## config.mk

```make
export PLATFORM = asap7
export DESIGN_NAME = seq_mul_rv_flat
export DESIGN_NICKNAME = d
export VERILOG_FILES = /design/src/rtl/seq_mul_rv_pkg.sv /design/src/rtl/seq_mul_rv_if.sv /design/src/rtl/seq_mul_rv_core.sv /design/src/rtl/seq_mul_rv.sv /design/src/flat_wrapper.sv
export SDC_FILE = /design/constraint.sdc
export NUM_CORES = 1
export LEC_CHECK = 0
export BUFFER_PORTS_ARGS = -buffer_cell BUFx2_ASAP7_75t_R
export CELL_PAD_IN_SITES_DETAIL_PLACEMENT = 1
export CELL_PAD_IN_SITES_GLOBAL_PLACEMENT = 2
export CORE_UTILIZATION = 45
export CORNER = TC
export CTS_CLUSTER_DIAMETER = 15
export CTS_CLUSTER_SIZE = 16
export DETAILED_ROUTE_END_ITERATION = 10
export GPL_TIMING_DRIVEN = 1
export HOLD_SLACK_MARGIN = 5.0
export PLACE_DENSITY = 0.93
export SYNTH_ARGS = -nofsm -noshare
export SYNTH_HDL_FRONTEND = slang
export SYNTH_SLANG_ARGS = --single-unit
```

## constraint.sdc

```tcl
# times in ps, capacitances in fF
create_clock -name Clk -period 1058 [get_ports Clk]
set_clock_uncertainty 10 [all_clocks]
set_input_delay 105.8 -clock Clk [delete_from_list [all_inputs] [get_ports Clk]]
set_output_delay 105.8 -clock Clk [all_outputs]
set_load 2 [all_outputs]
```

## src/rtl/seq_mul_rv_pkg.sv

```systemverilog
// Shared definitions for the sequential RV M-extension multiplier.
// Opcode encodings, FSM states and operand signedness helpers.
package mul_pkg;

    localparam logic [1:0] OP_MUL    = 2'b00;
    localparam logic [1:0] OP_MULH   = 2'b01;
    localparam logic [1:0] OP_MULHSU = 2'b10;
    localparam logic [1:0] OP_MULHU  = 2'b11;

    typedef enum logic [1:0] {
        S_IDLE,
        S_RUN,
        S_FIX,
        S_DONE
    } state_t;

    function automatic logic rs1_signed(input logic [1:0] op);
        return (op == OP_MULH) || (op == OP_MULHSU);
    endfunction

    function automatic logic rs2_signed(input logic [1:0] op);
        return op == OP_MULH;
    endfunction

endpackage

```

## src/rtl/seq_mul_rv_if.sv

```systemverilog
// Request/response bundle between EX and the multiplier.
// master = pipeline side, slave = multiplier side.
interface seq_mul_rv_if #(
    parameter int XLEN = 32
);
    logic              start;
    logic              kill;
    logic [1:0]        op;
    logic [XLEN-1:0]   rs1;
    logic [XLEN-1:0]   rs2;
    logic              busy;
    logic              done;
    logic [XLEN-1:0]   result;
    logic [2*XLEN-1:0] product;

    modport master (
        output start, kill, op, rs1, rs2,
        input  busy, done, result, product
    );

    modport slave (
        input  start, kill, op, rs1, rs2,
        output busy, done, result, product
    );
endinterface

```

## src/rtl/seq_mul_rv_core.sv

```systemverilog
// Unsigned XLEN x XLEN shift-add datapath, one multiplier bit per step.
// Multiplicand shifts left into a 2*XLEN accumulator, LSB of multiplier first.
module seq_mul_core #(
    parameter int XLEN  = 32,
    parameter int CNT_W = $clog2(XLEN + 1)
) (
    input  logic              Clk,
    input  logic              Rst,
    input  logic              load,
    input  logic              step,
    input  logic [XLEN-1:0]   mcand,
    input  logic [XLEN-1:0]   mplier,
    output logic [2*XLEN-1:0] acc,
    output logic [CNT_W-1:0]  cnt
);
    logic [2*XLEN-1:0] sh;
    logic [XLEN-1:0]   mp;

    // Load operands, then add-and-shift once per step
    always_ff @(posedge Clk or negedge Rst) begin
        if (!Rst) begin
            acc <= '0;
            sh  <= '0;
            mp  <= '0;
            cnt <= '0;
        end else if (load) begin
            acc <= '0;
            sh  <= {{XLEN{1'b0}}, mcand};
            mp  <= mplier;
            cnt <= '0;
        end else if (step) begin
            if (mp[0]) begin
                acc <= acc + sh;
            end
            sh  <= sh << 1;
            mp  <= mp >> 1;
            cnt <= cnt + CNT_W'(1);
        end
    end
endmodule

```

## src/rtl/seq_mul_rv.sv

```systemverilog
// Multi-cycle MUL/MULH/MULHSU/MULHU unit beside the EX-stage ALU.
// Owns the FSM, sign conditioning of operands and result selection.
module seq_mul_rv
    import mul_pkg::*;
#(
    parameter int XLEN  = 32,
    parameter int CNT_W = $clog2(XLEN + 1)
) (
    input  logic         Clk,
    input  logic         Rst,
    seq_mul_rv_if.slave  bus
);
    state_t            state, state_nx;
    logic              load, step;
    logic              neg;
    logic [1:0]        op_q;
    logic              s1, s2;
    logic [XLEN-1:0]   mag1, mag2;
    logic [2*XLEN-1:0] acc, prod_fix;
    logic [CNT_W-1:0]  cnt;
    logic [XLEN-1:0]   result;
    logic [2*XLEN-1:0] product;

    seq_mul_core #(
        .XLEN  (XLEN),
        .CNT_W (CNT_W)
    ) u_core (
        .Clk    (Clk),
        .Rst    (Rst),
        .load   (load),
        .step   (step),
        .mcand  (mag1),
        .mplier (mag2),
        .acc    (acc),
        .cnt    (cnt)
    );

    // Magnitudes of the operands; most-negative value maps to 2^(XLEN-1)
    always_comb begin
        s1       = rs1_signed(bus.op) & bus.rs1[XLEN-1];
        s2       = rs2_signed(bus.op) & bus.rs2[XLEN-1];
        mag1     = s1 ? -bus.rs1 : bus.rs1;
        mag2     = s2 ? -bus.rs2 : bus.rs2;
        prod_fix = neg ? -acc : acc;
    end

    // State register
    always_ff @(posedge Clk or negedge Rst) begin
        if (!Rst) begin
            state <= S_IDLE;
        end else begin
            state <= state_nx;
        end
    end

    // Next state and core controls; kill always wins over start
    always_comb begin
        state_nx = state;
        load     = 1'b0;
        step     = 1'b0;
        unique case (state)
            S_IDLE, S_DONE: begin
                if (bus.start && !bus.kill) begin
                    load     = 1'b1;
                    state_nx = S_RUN;
                end else begin
                    state_nx = S_IDLE;
                end
            end
            S_RUN: begin
                if (bus.kill) begin
                    state_nx = S_IDLE;
                end else begin
                    step = 1'b1;
                    if (cnt == CNT_W'(XLEN - 1)) begin
                        state_nx = S_FIX;
                    end
                end
            end
            S_FIX: begin
                state_nx = bus.kill ? S_IDLE : S_DONE;
            end
            default: state_nx = S_IDLE;
        endcase
    end

    // Latch sign/op at accept; publish product and result on the FIX edge
    always_ff @(posedge Clk or negedge Rst) begin
        if (!Rst) begin
            neg     <= 1'b0;
            op_q    <= OP_MUL;
            product <= '0;
            result  <= '0;
        end else begin
            if (load) begin
                neg  <= s1 ^ s2;
                op_q <= bus.op;
            end
            if (state == S_FIX && !bus.kill) begin
                product <= prod_fix;
                result  <= (op_q == OP_MUL) ? prod_fix[XLEN-1:0]
                                            : prod_fix[2*XLEN-1:XLEN];
            end
        end
    end

    assign bus.busy    = (state == S_RUN) || (state == S_FIX);
    assign bus.done    = (state == S_DONE);
    assign bus.result  = result;
    assign bus.product = product;
endmodule

```

## src/flat_wrapper.sv

```systemverilog
// flat-port wrapper written by rule: the top's interface ports become plain ports
module seq_mul_rv_flat import mul_pkg::*;
#(
    parameter int XLEN  = 32,
    parameter int CNT_W = $clog2(XLEN + 1)
)
  (Clk, Rst, bus_start, bus_kill, bus_op, bus_rs1, bus_rs2, bus_busy, bus_done, bus_result, bus_product);
  seq_mul_rv_if #(.XLEN(XLEN)) bus_i ();
  input  logic Clk;
  input  logic Rst;
  input wire logic [$bits(bus_i.start)-1:0] bus_start;
  input wire logic [$bits(bus_i.kill)-1:0] bus_kill;
  input wire logic [$bits(bus_i.op)-1:0] bus_op;
  input wire logic [$bits(bus_i.rs1)-1:0] bus_rs1;
  input wire logic [$bits(bus_i.rs2)-1:0] bus_rs2;
  output wire logic [$bits(bus_i.busy)-1:0] bus_busy;
  output wire logic [$bits(bus_i.done)-1:0] bus_done;
  output wire logic [$bits(bus_i.result)-1:0] bus_result;
  output wire logic [$bits(bus_i.product)-1:0] bus_product;
  assign bus_i.start = bus_start;
  assign bus_i.kill = bus_kill;
  assign bus_i.op = bus_op;
  assign bus_i.rs1 = bus_rs1;
  assign bus_i.rs2 = bus_rs2;
  assign bus_busy = bus_i.busy;
  assign bus_done = bus_i.done;
  assign bus_result = bus_i.result;
  assign bus_product = bus_i.product;
  seq_mul_rv #(.XLEN(XLEN), .CNT_W(CNT_W)) u_core (.Clk(Clk), .Rst(Rst), .bus(bus_i));
endmodule
```

==> metrics.cfg, run 1 <==
[clocking]
clock-root-buffer = BUFx8
clk_latency_ps = 91
cts_buffers = 20
cts_tree = done
cts_resized = 0
holdBufCountCts = 0
cts_num_sinks = 267
clockBufferDepth = 3
postCtsSetupBuffers = 0
ctsHtreeMaxLevel = 1
clk_pin_slew_ps = 14

[worst_setup_path]
end_kind = register
path_max_fanout = 62
r2r_end = u_core.u_core.acc[37]
cp.required_ps = 1114
rrSetupSlack_ps = 462
cp.arrival_ps = 652
reg2reg_depth = 9
startpoint_type = register
r2r-start = u_core.state[0]
crit_type = reg2reg

[detailed_routing]
vias = 25200
m2_length_um = 3490
first_pass_iters = 7
via_per_inst = 8.23
drc_errors = 0
wire_per_inst_um = 2.84
m4WireLength_um = 807
ant_nets = 0
wl_m3_um = 4260
totalWireLength_um = 8710
drt-initial-drc-count = 688

[synth]
avgSynthCellArea_um2 = 0.131
synth_ff_type = DFFASRHQNx1
synth_cells = 2551
ys_types = 48
yosys.area.top_type = DFFASRHQNx1
seq_area_frac_synth = 0.304
netlist_top_cells_area = DFFASRHQNx1, AO21x1, NAND2x1
syn_area_um2 = 333
synth_top_area_frac = 0.304
ys_warn_count = 1
ys_ff_latch = 267
async_flop_share = 1.00
synthTopCellsByCount = AO21x1, DFFASRHQNx1, NAND2x1, INVx1, BUFx2
yosysMostFrequentCell = AO21x1

[sta]
finalHoldViolCount = 0
drv_slew = 0
max_freq_mhz = 1680
setup_viol = 0
period_share = 0.564
period_needed_ps = 596
setup_tns_ps = 0
tightest_slew_ps = 246
rsz0062_at_grt = false
relSlewSlack = 0.231

[global_routing]
grt_pass1_wl_um = 13100
grt_max_degree = 105
gr-usage-all-layers = 0.119
gr-total-overflow = 0
grt_pass1_vias = 23100

[layout]
design_area_um2 = 357
fill_cells = 4903
n_antenna_cell = 0
regArea_um2 = 101
fin_nets = 2885
drive_above_1_share = 0.354
final_cells = 3066
multi_input_area_um2 = 207
areaGrowthSynthToFinish_pct = 7.22

[floorplan]
io_pins = 168
core_um2 = 733
dieWidth_um = 29.2
start_util = 0.454
num_rows = 100
die_area_um2 = 853
die_h_um = 29.2

[power]
ir_drop_uv = 1770
p_leak_uw = 0.268
powerDensity_mw_per_mm2 = 4700

[placed_design]
dp_hpwl_um = 6860
dpl_cell_area_um2 = 350
port_buffers = 167
globalplace.congestion = 0.634
placed_cells = 3043

[worst_hold_path]
min_path_type = in2async

[run]
drv_cap = 0

[outcome]
run_status = finished clean

==> layout make-up <==
class | count | area share
multi-input cells | 1862 | 0.580
flip-flops and latches | 267 | 0.283
repair buffers | 183 | 0.0388
tie cells | 267 | 0.0327
inverters | 213 | 0.0261
well taps | 251 | 0.0205
clock buffers | 23 | 0.0187
==> through the flow <==
| stage | utilization | total power (µW) | setup WS [ps] | hold WS (ps) |
|---|---|---|---|---|
| after global placement | 0.478 | 1410 | 435 | 48.3 |
| after global routing | 0.487 | 1730 | 444 | 8.99 |
| after detailed placement | 0.478 | 1430 | 428 | 49.0 |
| after CTS | 0.487 | 1670 | 468 | 16.8 |
| final | 0.487 | 1680 | 462 | 8.48 |
| after floorplan | - | 1310 | 583 | 46.0 |
==> power breakdown <==
part | switching [µW] | internal, µW
combinational | 475 | 471
clock | 107 | 133
sequential | 180 | 314
total | 762 | 918
==> critical path, stage by stage, from the launching register on <==
cell         delay, ps
DFFASRHQNx1         77
INVx1               22
AND3x1             125
BUFx3               88
AND2x2              40
BUFx3               68
AND4x1              53
INVx1                9
AND5x1              26
OAI22x1             13
==> cell families (layout without fill, tap and decap cells) <==
group                    Yosys count  count (layout)  synth area share
AND/OR/NAND/NOR                  746             746             0.208
other                              1             267          0.000131
flip-flops                       267             267             0.304
AO/OA/AOI/OAI                    836             836             0.282
XOR/XNOR                         245             245             0.118
adder cells (fa/ha/maj)           35              35            0.0140
buffers and inverters            421             419            0.0743
==> worst max path at each step <==
| stage | startpoint | to |
|---|---|---|
| 2_1_floorplan | bus_rs1[3] | u_core.u_core.sh[29] |
| 3_3_place_gp | bus_kill | u_core.u_core.acc[37] |
| 3_5_place_dp | bus_kill | u_core.u_core.acc[59] |
| 4_1_cts | u_core.state[0] | u_core.u_core.acc[59] |
| 5_1_grt | u_core.state[0] | u_core.u_core.acc[37] |
| 6_report | u_core.state[0] | u_core.u_core.acc[37] |
==> placed cells by master, fill, tap and decap left out, drive strengths merged, types with 9 or more instances in the layout <==
cell	instances
AO21	285
DFFASRHQN	267
TIEHI	267
NAND2	234
INV	213
BUF	206
OA21	151
OA211	123
XNOR2	123
AND2	122
XOR2	122
OAI21	95
AND4	94
AND3	80
OR2	58
OR3	55
NOR2	43
AOI21	38
MAJ	34
AO221	25
OA22	21
OR4	19
OAI22	14
AOI211	13
AOI22	13
AND5	13
OR5	12
OA31	11
AOI221	10
OA222	9
NAND3	9
==> sequential cells by signal, indices dropped and copies added, names as in the netlist <==
| name | cells |
|---|---|
| u_core.bus.product | 64 |
| u_core.u_core.acc | 64 |
| u_core.u_core.sh | 64 |
| u_core.bus.result | 32 |
| u_core.u_core.mp | 32 |
| u_core.u_core.cnt | 6 |
| u_core.op_q | 2 |
| u_core.state | 2 |
| u_core.neg | 1 |
==> routing by layer <==
layer,up-vias,share of wire,GRT usage
M7,-,0,0
M6,0,0,0
M5,0,0.018,0.0153
M4,105,0.093,0.0192
M3,1427,0.49,0.243
M2,14600,0.40,0.301
M1,9139,-,-
Note: power is estimated with default switching activity, not from simulation.
==> run 2: changes to the inputs <==
Settings changed: CORE_UTILIZATION 45 to 38, PLACE_DENSITY 0.93 to 0.84.
Clock period 1058 ps to 510 ps, I/O delays scaled along.
==> run 2 against run 1 <==
  * Via count up 4.7%
  * Utilization shrank 5.9 points
  * Critical path depth grew 2
  * Combinational power is 140% higher
  * Largest cell class unchanged
  * Final area grew 4.1%
  * Register-to-register slack got worse by 420 ps
  * Power is 110% higher
  * Die area is 17% higher
  * Flip-flop and latch count unchanged
  * Critical path type unchanged
==> metrics.cfg, run 2 (synthesis results as in run 1) <==
[sta]
max_freq_mhz = 2130  ; was 1680 MHz
rsz0062_at_grt = false  ; unchanged
setup_viol = 0  ; unchanged
layout_setup_ws_ps = 40.2  ; was 462 ps
period_needed_ps = 470  ; was 596 ps
setup_tns_ps = 0  ; unchanged
tightest_slew_ps = 253  ; was 246 ps
relSlewSlack = 0.210  ; was 0.231
finalHoldViolCount = 0  ; unchanged
hold_slack_ps = 8.07  ; was 8.48 ps
period_share = 0.921  ; was 0.564
drv_slew = 0  ; unchanged

[clocking]
cts_num_sinks = 267  ; unchanged
clk_pin_slew_ps = 14  ; about the same
holdBufCountCts = 85  ; was 0
clock-root-buffer = BUFx8  ; unchanged
cts_resized = 0  ; unchanged
cts_tree = done  ; unchanged
clk_latency_ps = 95  ; was 91 ps
ctsHtreeMaxLevel = 1  ; unchanged
cts_buffers = 20  ; unchanged
postCtsSetupBuffers = 0  ; unchanged
clockBufferDepth = 3  ; unchanged

[global_routing]
gr-total-overflow = 0  ; unchanged
grt_pass1_wl_um = 14300  ; was 13100 µm
gr-usage-all-layers = 0.113  ; was 0.119
grt_max_degree = 88  ; was 105
grt_pass1_vias = 24300  ; was 23100

[detailed_routing]
drc_errors = 0  ; unchanged
first_pass_iters = 4  ; was 7
via_per_inst = 8.11  ; was 8.23
totalWireLength_um = 9620  ; was 8710 µm
wire_per_inst_um = 2.95  ; was 2.84 µm
vias = 26400  ; was 25200
ant_nets = 0  ; unchanged
drt-initial-drc-count = 643  ; was 688

[layout]
areaGrowthSynthToFinish_pct = 11.6  ; was 7.22%
final_cell_mix = AO21x1, DFFASRHQNx1, TIEHIx1  ; unchanged
fill_cells = 5579  ; was 4903
fin_nets = 3054  ; was 2885
drive_above_1_share = 0.391  ; was 0.354
top_regs = u_core.bus.product: 64 flops, u_core.u_core.acc: 64 flops, u_core.u_core.sh: 64 flops  ; unchanged
n_antenna_cell = 0  ; unchanged
final_common_cell = AO21x1  ; unchanged
final_cells = 3258  ; was 3066

[placed_design]
dp_hpwl_um = 7520  ; was 6860 µm
port_buffers = 167  ; unchanged
place_ws_ps = 44.0  ; was 428 ps
placed_cells = 3149  ; was 3043
globalplace.congestion = 0.617  ; was 0.634

[worst_hold_path]
min_path_type = in2async  ; unchanged

[worst_setup_path]
cp.required_ps = 584  ; was 1114 ps
path_max_fanout = 6  ; was 62
crit_type = reg2reg  ; unchanged
reg2reg_depth = 11  ; was 9
end_kind = register  ; unchanged
cp.arrival_ps = 543  ; was 652 ps
startpoint_type = register  ; unchanged

[floorplan]
start_util = 0.383  ; was 0.454
die_h_um = 31.6  ; was 29.2 µm
core_um2 = 869  ; was 733 µm²
num_rows = 109  ; was 100
io_pins = 168  ; unchanged
die_area_um2 = 999  ; was 853 µm²
dieWidth_um = 31.6  ; was 29.2 µm

[power]
p_leak_uw = 0.285  ; was 0.268 µW
ir_drop_uv = 3510  ; was 1770 µV
power_uw = 3600  ; was 1680 µW
powerDensity_mw_per_mm2 = 9690  ; was 4700 mW/mm²

[outcome]
run_status = finished clean  ; unchanged

[run]
drv_cap = 0  ; unchanged

-- run 2: cell types whose count changed in the layout (fill, tap and decap cells not counted) --
cell        delta
BUFx2         +87
BUFx3         +78
BUFx6f         +6
BUFx16f        -1
BUFx8          -1
CKINVDCx11     +1
-- run 2: worst paths after layout --
check	from	endpoint	slack, ps
setup / recovery	u_core.u_core.acc[0]	u_core.u_core.acc[56]	40
hold / removal	Rst	u_core.bus.result[15]	8
setup reg to reg	u_core.u_core.acc[0]	u_core.u_core.acc[56]	40
hold reg to reg	u_core.bus.result[18]	u_core.bus.result[18]	50
max in group asynchronous	Rst	u_core.u_core.acc[34]	376
min in group Clk	bus_rs1[12]	u_core.u_core.sh[12]	11
-- run 2: critical path, cell delays in order, from the launching register on --
cell and delay (ps):
DFFASRHQNx1 84, NOR2x1 24, FAx1 28, OA21x2 27, OAI22x1 31, AO211x2 42
AO221x1 31, AO221x1 46, AND4x1 43, NOR3x1 23, OA211x2 38, AO221x1 31
-- run 2: final cells by class --
class                           count  area (µm²)  area share
Clock buffer                       23        6.33      0.0170
Clock inverter                      1       0.379     0.00102
Inverter                          213        9.32      0.0251
Multi-Input combinational cell   1862         207       0.557
Sequential cell                   267         101       0.272
Tap cell                          273        7.96      0.0214
Tie cell                          267        11.7      0.0314
Timing Repair Buffer              352        27.7      0.0746
-- run 2: metrics by stage --
stage / instance area [µm²] / util
final: 372 / 0.428
after global routing: 372 / 0.428
after CTS: 372 / 0.428
after detailed placement: 359 / 0.413
after global placement: 359 / 0.413
after floorplan: 345 / -
-- run 2: layer usage --
metal / wire, µm / part of all wire / global-route usage / vias to the layer above
M2: 3890 / 0.40 / 0.278 / 15300
M3: 4680 / 0.49 / 0.232 / 1536
M5: 153 / 0.016 / 0.0130 / 2
M1: - / - / - / 9477
M7: 0 / 0 / 0 / -
M4: 893 / 0.093 / 0.0243 / 112
M6: 0 / 0 / 0 / 0
-- run 2: power by group --
group	leakage [µW]	internal, µW	switching, µW
logic	0.232	1060	1180
registers	0.0430	650	220
clock network	0.0101	263	234
total	0.285	1970	1630
==> run 3: changes to the inputs <==
Settings changed: CORE_UTILIZATION 38 to 45, PLACE_DENSITY 0.84 to 0.93.
Clock period 510 ps to 590 ps, I/O delays scaled along.
==> run 3 against run 2 <==
  * Sequential power fell by 3.6%
  * Global-route usage rose by 1.2 points
  * Combinational power fell by 21%
  * Critical path depth did not move
  * Utilization rose by 7.1 points
  * Non-clock buffer count fell by 75
  * Sequential share of layout area rose by 0.46 points
  * Hold slack improved by 0.54 ps
  * Critical path type unchanged
==> metrics.cfg, run 3 (synthesis results as in run 1) <==
[outcome]
run_status = finished clean  ; unchanged

[sta]
layout_setup_ws_ps = 96.5  ; was 40.2 ps
period_needed_ps = 494  ; was 470 ps
max_freq_mhz = 2030  ; was 2130 MHz
relSlewSlack = 0.250  ; was 0.210
period_share = 0.837  ; was 0.921
drv_slew = 0  ; unchanged
finalHoldViolCount = 0  ; unchanged
tightest_slew_ps = 240  ; was 253 ps
hold_slack_ps = 8.61  ; was 8.07 ps
setup_tns_ps = 0  ; unchanged
setup_viol = 0  ; unchanged
rsz0062_at_grt = false  ; unchanged

[global_routing]
gr-total-overflow = 0  ; unchanged
gr-usage-all-layers = 0.124  ; was 0.113
grt_pass1_vias = 23800  ; was 24300
grt_pass1_wl_um = 13600  ; was 14300 µm
grt_max_degree = 147  ; was 88

[worst_setup_path]
critical-path-top-delay-family = compound AO/OA/AOI/OAI gates  ; unchanged
path_cells = NOR2x1, FAx1, OA21x2, OAI22x1, AO211x2, AO221x1, AO221x1, AND4x1, NOR3x1, OA211x2, AO221x1  ; unchanged
path_buf_inv = 0  ; unchanged
cpMaxStageDelayCell = DFFASRHQNx1  ; unchanged
crit_top_cell = AO221x1  ; unchanged
cp.required_ps = 662  ; was 584 ps
crit_type = reg2reg  ; unchanged
startpoint_type = register  ; unchanged
cp.arrival_ps = 565  ; was 543 ps
path_max_fanout = 11  ; was 6
end_kind = register  ; unchanged
slowest_delay_ps = 99  ; was 84 ps

[detailed_routing]
via_per_inst = 8.22  ; was 8.11
drt-initial-drc-count = 720  ; was 643
first_pass_iters = 7  ; was 4
vias = 26000  ; was 26400
drc_errors = 0  ; unchanged
ant_nets = 0  ; unchanged
totalWireLength_um = 9150  ; was 9620 µm
wire_per_inst_um = 2.90  ; was 2.95 µm

[clocking]
postCtsSetupBuffers = 0  ; unchanged
cts_tree = done  ; unchanged
clk_pin_slew_ps = 15  ; was 14 ps
clockBufferDepth = 3  ; unchanged
cts_resized = 0  ; unchanged
clk_latency_ps = 94  ; was 95 ps
clock-root-buffer = BUFx8  ; unchanged
cts_num_sinks = 267  ; unchanged
ctsHtreeMaxLevel = 1  ; unchanged
cts_buffers = 20  ; unchanged
holdBufCountCts = 73  ; was 85

[floorplan]
die_h_um = 29.2  ; was 31.6 µm
start_util = 0.454  ; was 0.383
io_pins = 168  ; unchanged
num_rows = 100  ; was 109
core_um2 = 733  ; was 869 µm²
dieWidth_um = 29.2  ; was 31.6 µm
die_area_um2 = 853  ; was 999 µm²

[layout]
top_regs = u_core.bus.product: 64 flops, u_core.u_core.acc: 64 flops, u_core.u_core.sh: 64 flops  ; unchanged
fill_cells = 4914  ; was 5579
drive_above_1_share = 0.375  ; was 0.391
final_cell_mix = AO21x1, DFFASRHQNx1, TIEHIx1  ; unchanged
fin_nets = 2979  ; was 3054
areaGrowthSynthToFinish_pct = 9.74  ; was 11.6%
final_common_cell = AO21x1  ; unchanged
n_antenna_cell = 0  ; unchanged

[power]
p_leak_uw = 0.278  ; was 0.285 µW
powerDensity_mw_per_mm2 = 8330  ; was 9690 mW/mm²
ir_drop_uv = 3370  ; was 3510 µV
power_uw = 3040  ; was 3600 µW

[placed_design]
place_ws_ps = 95.3  ; was 44.0 ps
globalplace.congestion = 0.651  ; was 0.617
dp_hpwl_um = 6990  ; was 7520 µm
port_buffers = 167  ; unchanged

[worst_hold_path]
min_path_type = in2async  ; unchanged

[run]
drv_cap = 0  ; unchanged

[run 3: changes by cell type in the layout (fill, tap and decap cells not counted), sizes merged]
cell / before / now
BUF: 375 / 299
[run 3: worst paths after layout]
check,from,endpoint,slack [ps],cells past startpoint
max in group asynchronous,Rst,u_core.u_core.acc[30],362,6
hold reg to reg,u_core.bus.result[1],u_core.bus.result[1],48,1
min in group Clk,bus_rs1[7],u_core.u_core.sh[7],10,3
setup reg to reg,u_core.u_core.acc[0],u_core.u_core.acc[56],96,11
hold / removal,Rst,u_core.bus.product[21],9,4
setup / recovery,u_core.u_core.acc[0],u_core.u_core.acc[56],96,11
[run 3: worst min-delay path: stages]
cell,delay [ps]
BUFx2,13
BUFx2,16
BUFx8,21
BUFx2,30
[run 3: stage by stage]
stage	utilization	instances	cell area (µm²)
after detailed placement	0.481	3062	353
after floorplan	-	2817	345
after global routing	0.498	3160	366
final	0.498	3160	366
after global placement	0.481	3062	353
after CTS	0.497	3158	365
[run 3: area by class of cell]
cell class / count / area, µm² / share of cell area
Tap cell: 251 / 7.32 / 0.0200
Clock buffer: 22 / 6.36 / 0.0174
Tie cell: 267 / 11.7 / 0.0319
Inverter: 213 / 9.32 / 0.0255
Timing Repair Buffer: 277 / 22.2 / 0.0607
Sequential cell: 267 / 101 / 0.277
Clock inverter: 1 / 0.379 / 0.00104
Multi-Input combinational cell: 1862 / 207 / 0.567
[run 3: power by group]
part	internal, µW	switching, µW	total (µW)
logic	869	908	1780
registers	562	277	839
clock network	229	200	429
[run 3: per-layer routing]
metal | wire length [µm] | share of wire | global-route usage | vias up
M1 | - | - | - | 9325
M2 | 3450 | 0.38 | 0.296 | 14900
M3 | 4540 | 0.50 | 0.260 | 1610
M4 | 965 | 0.11 | 0.0300 | 139
M5 | 200 | 0.022 | 0.0195 | 0
M6 | 0 | 0 | 0 | 0
M7 | 0 | 0 | 0 | -
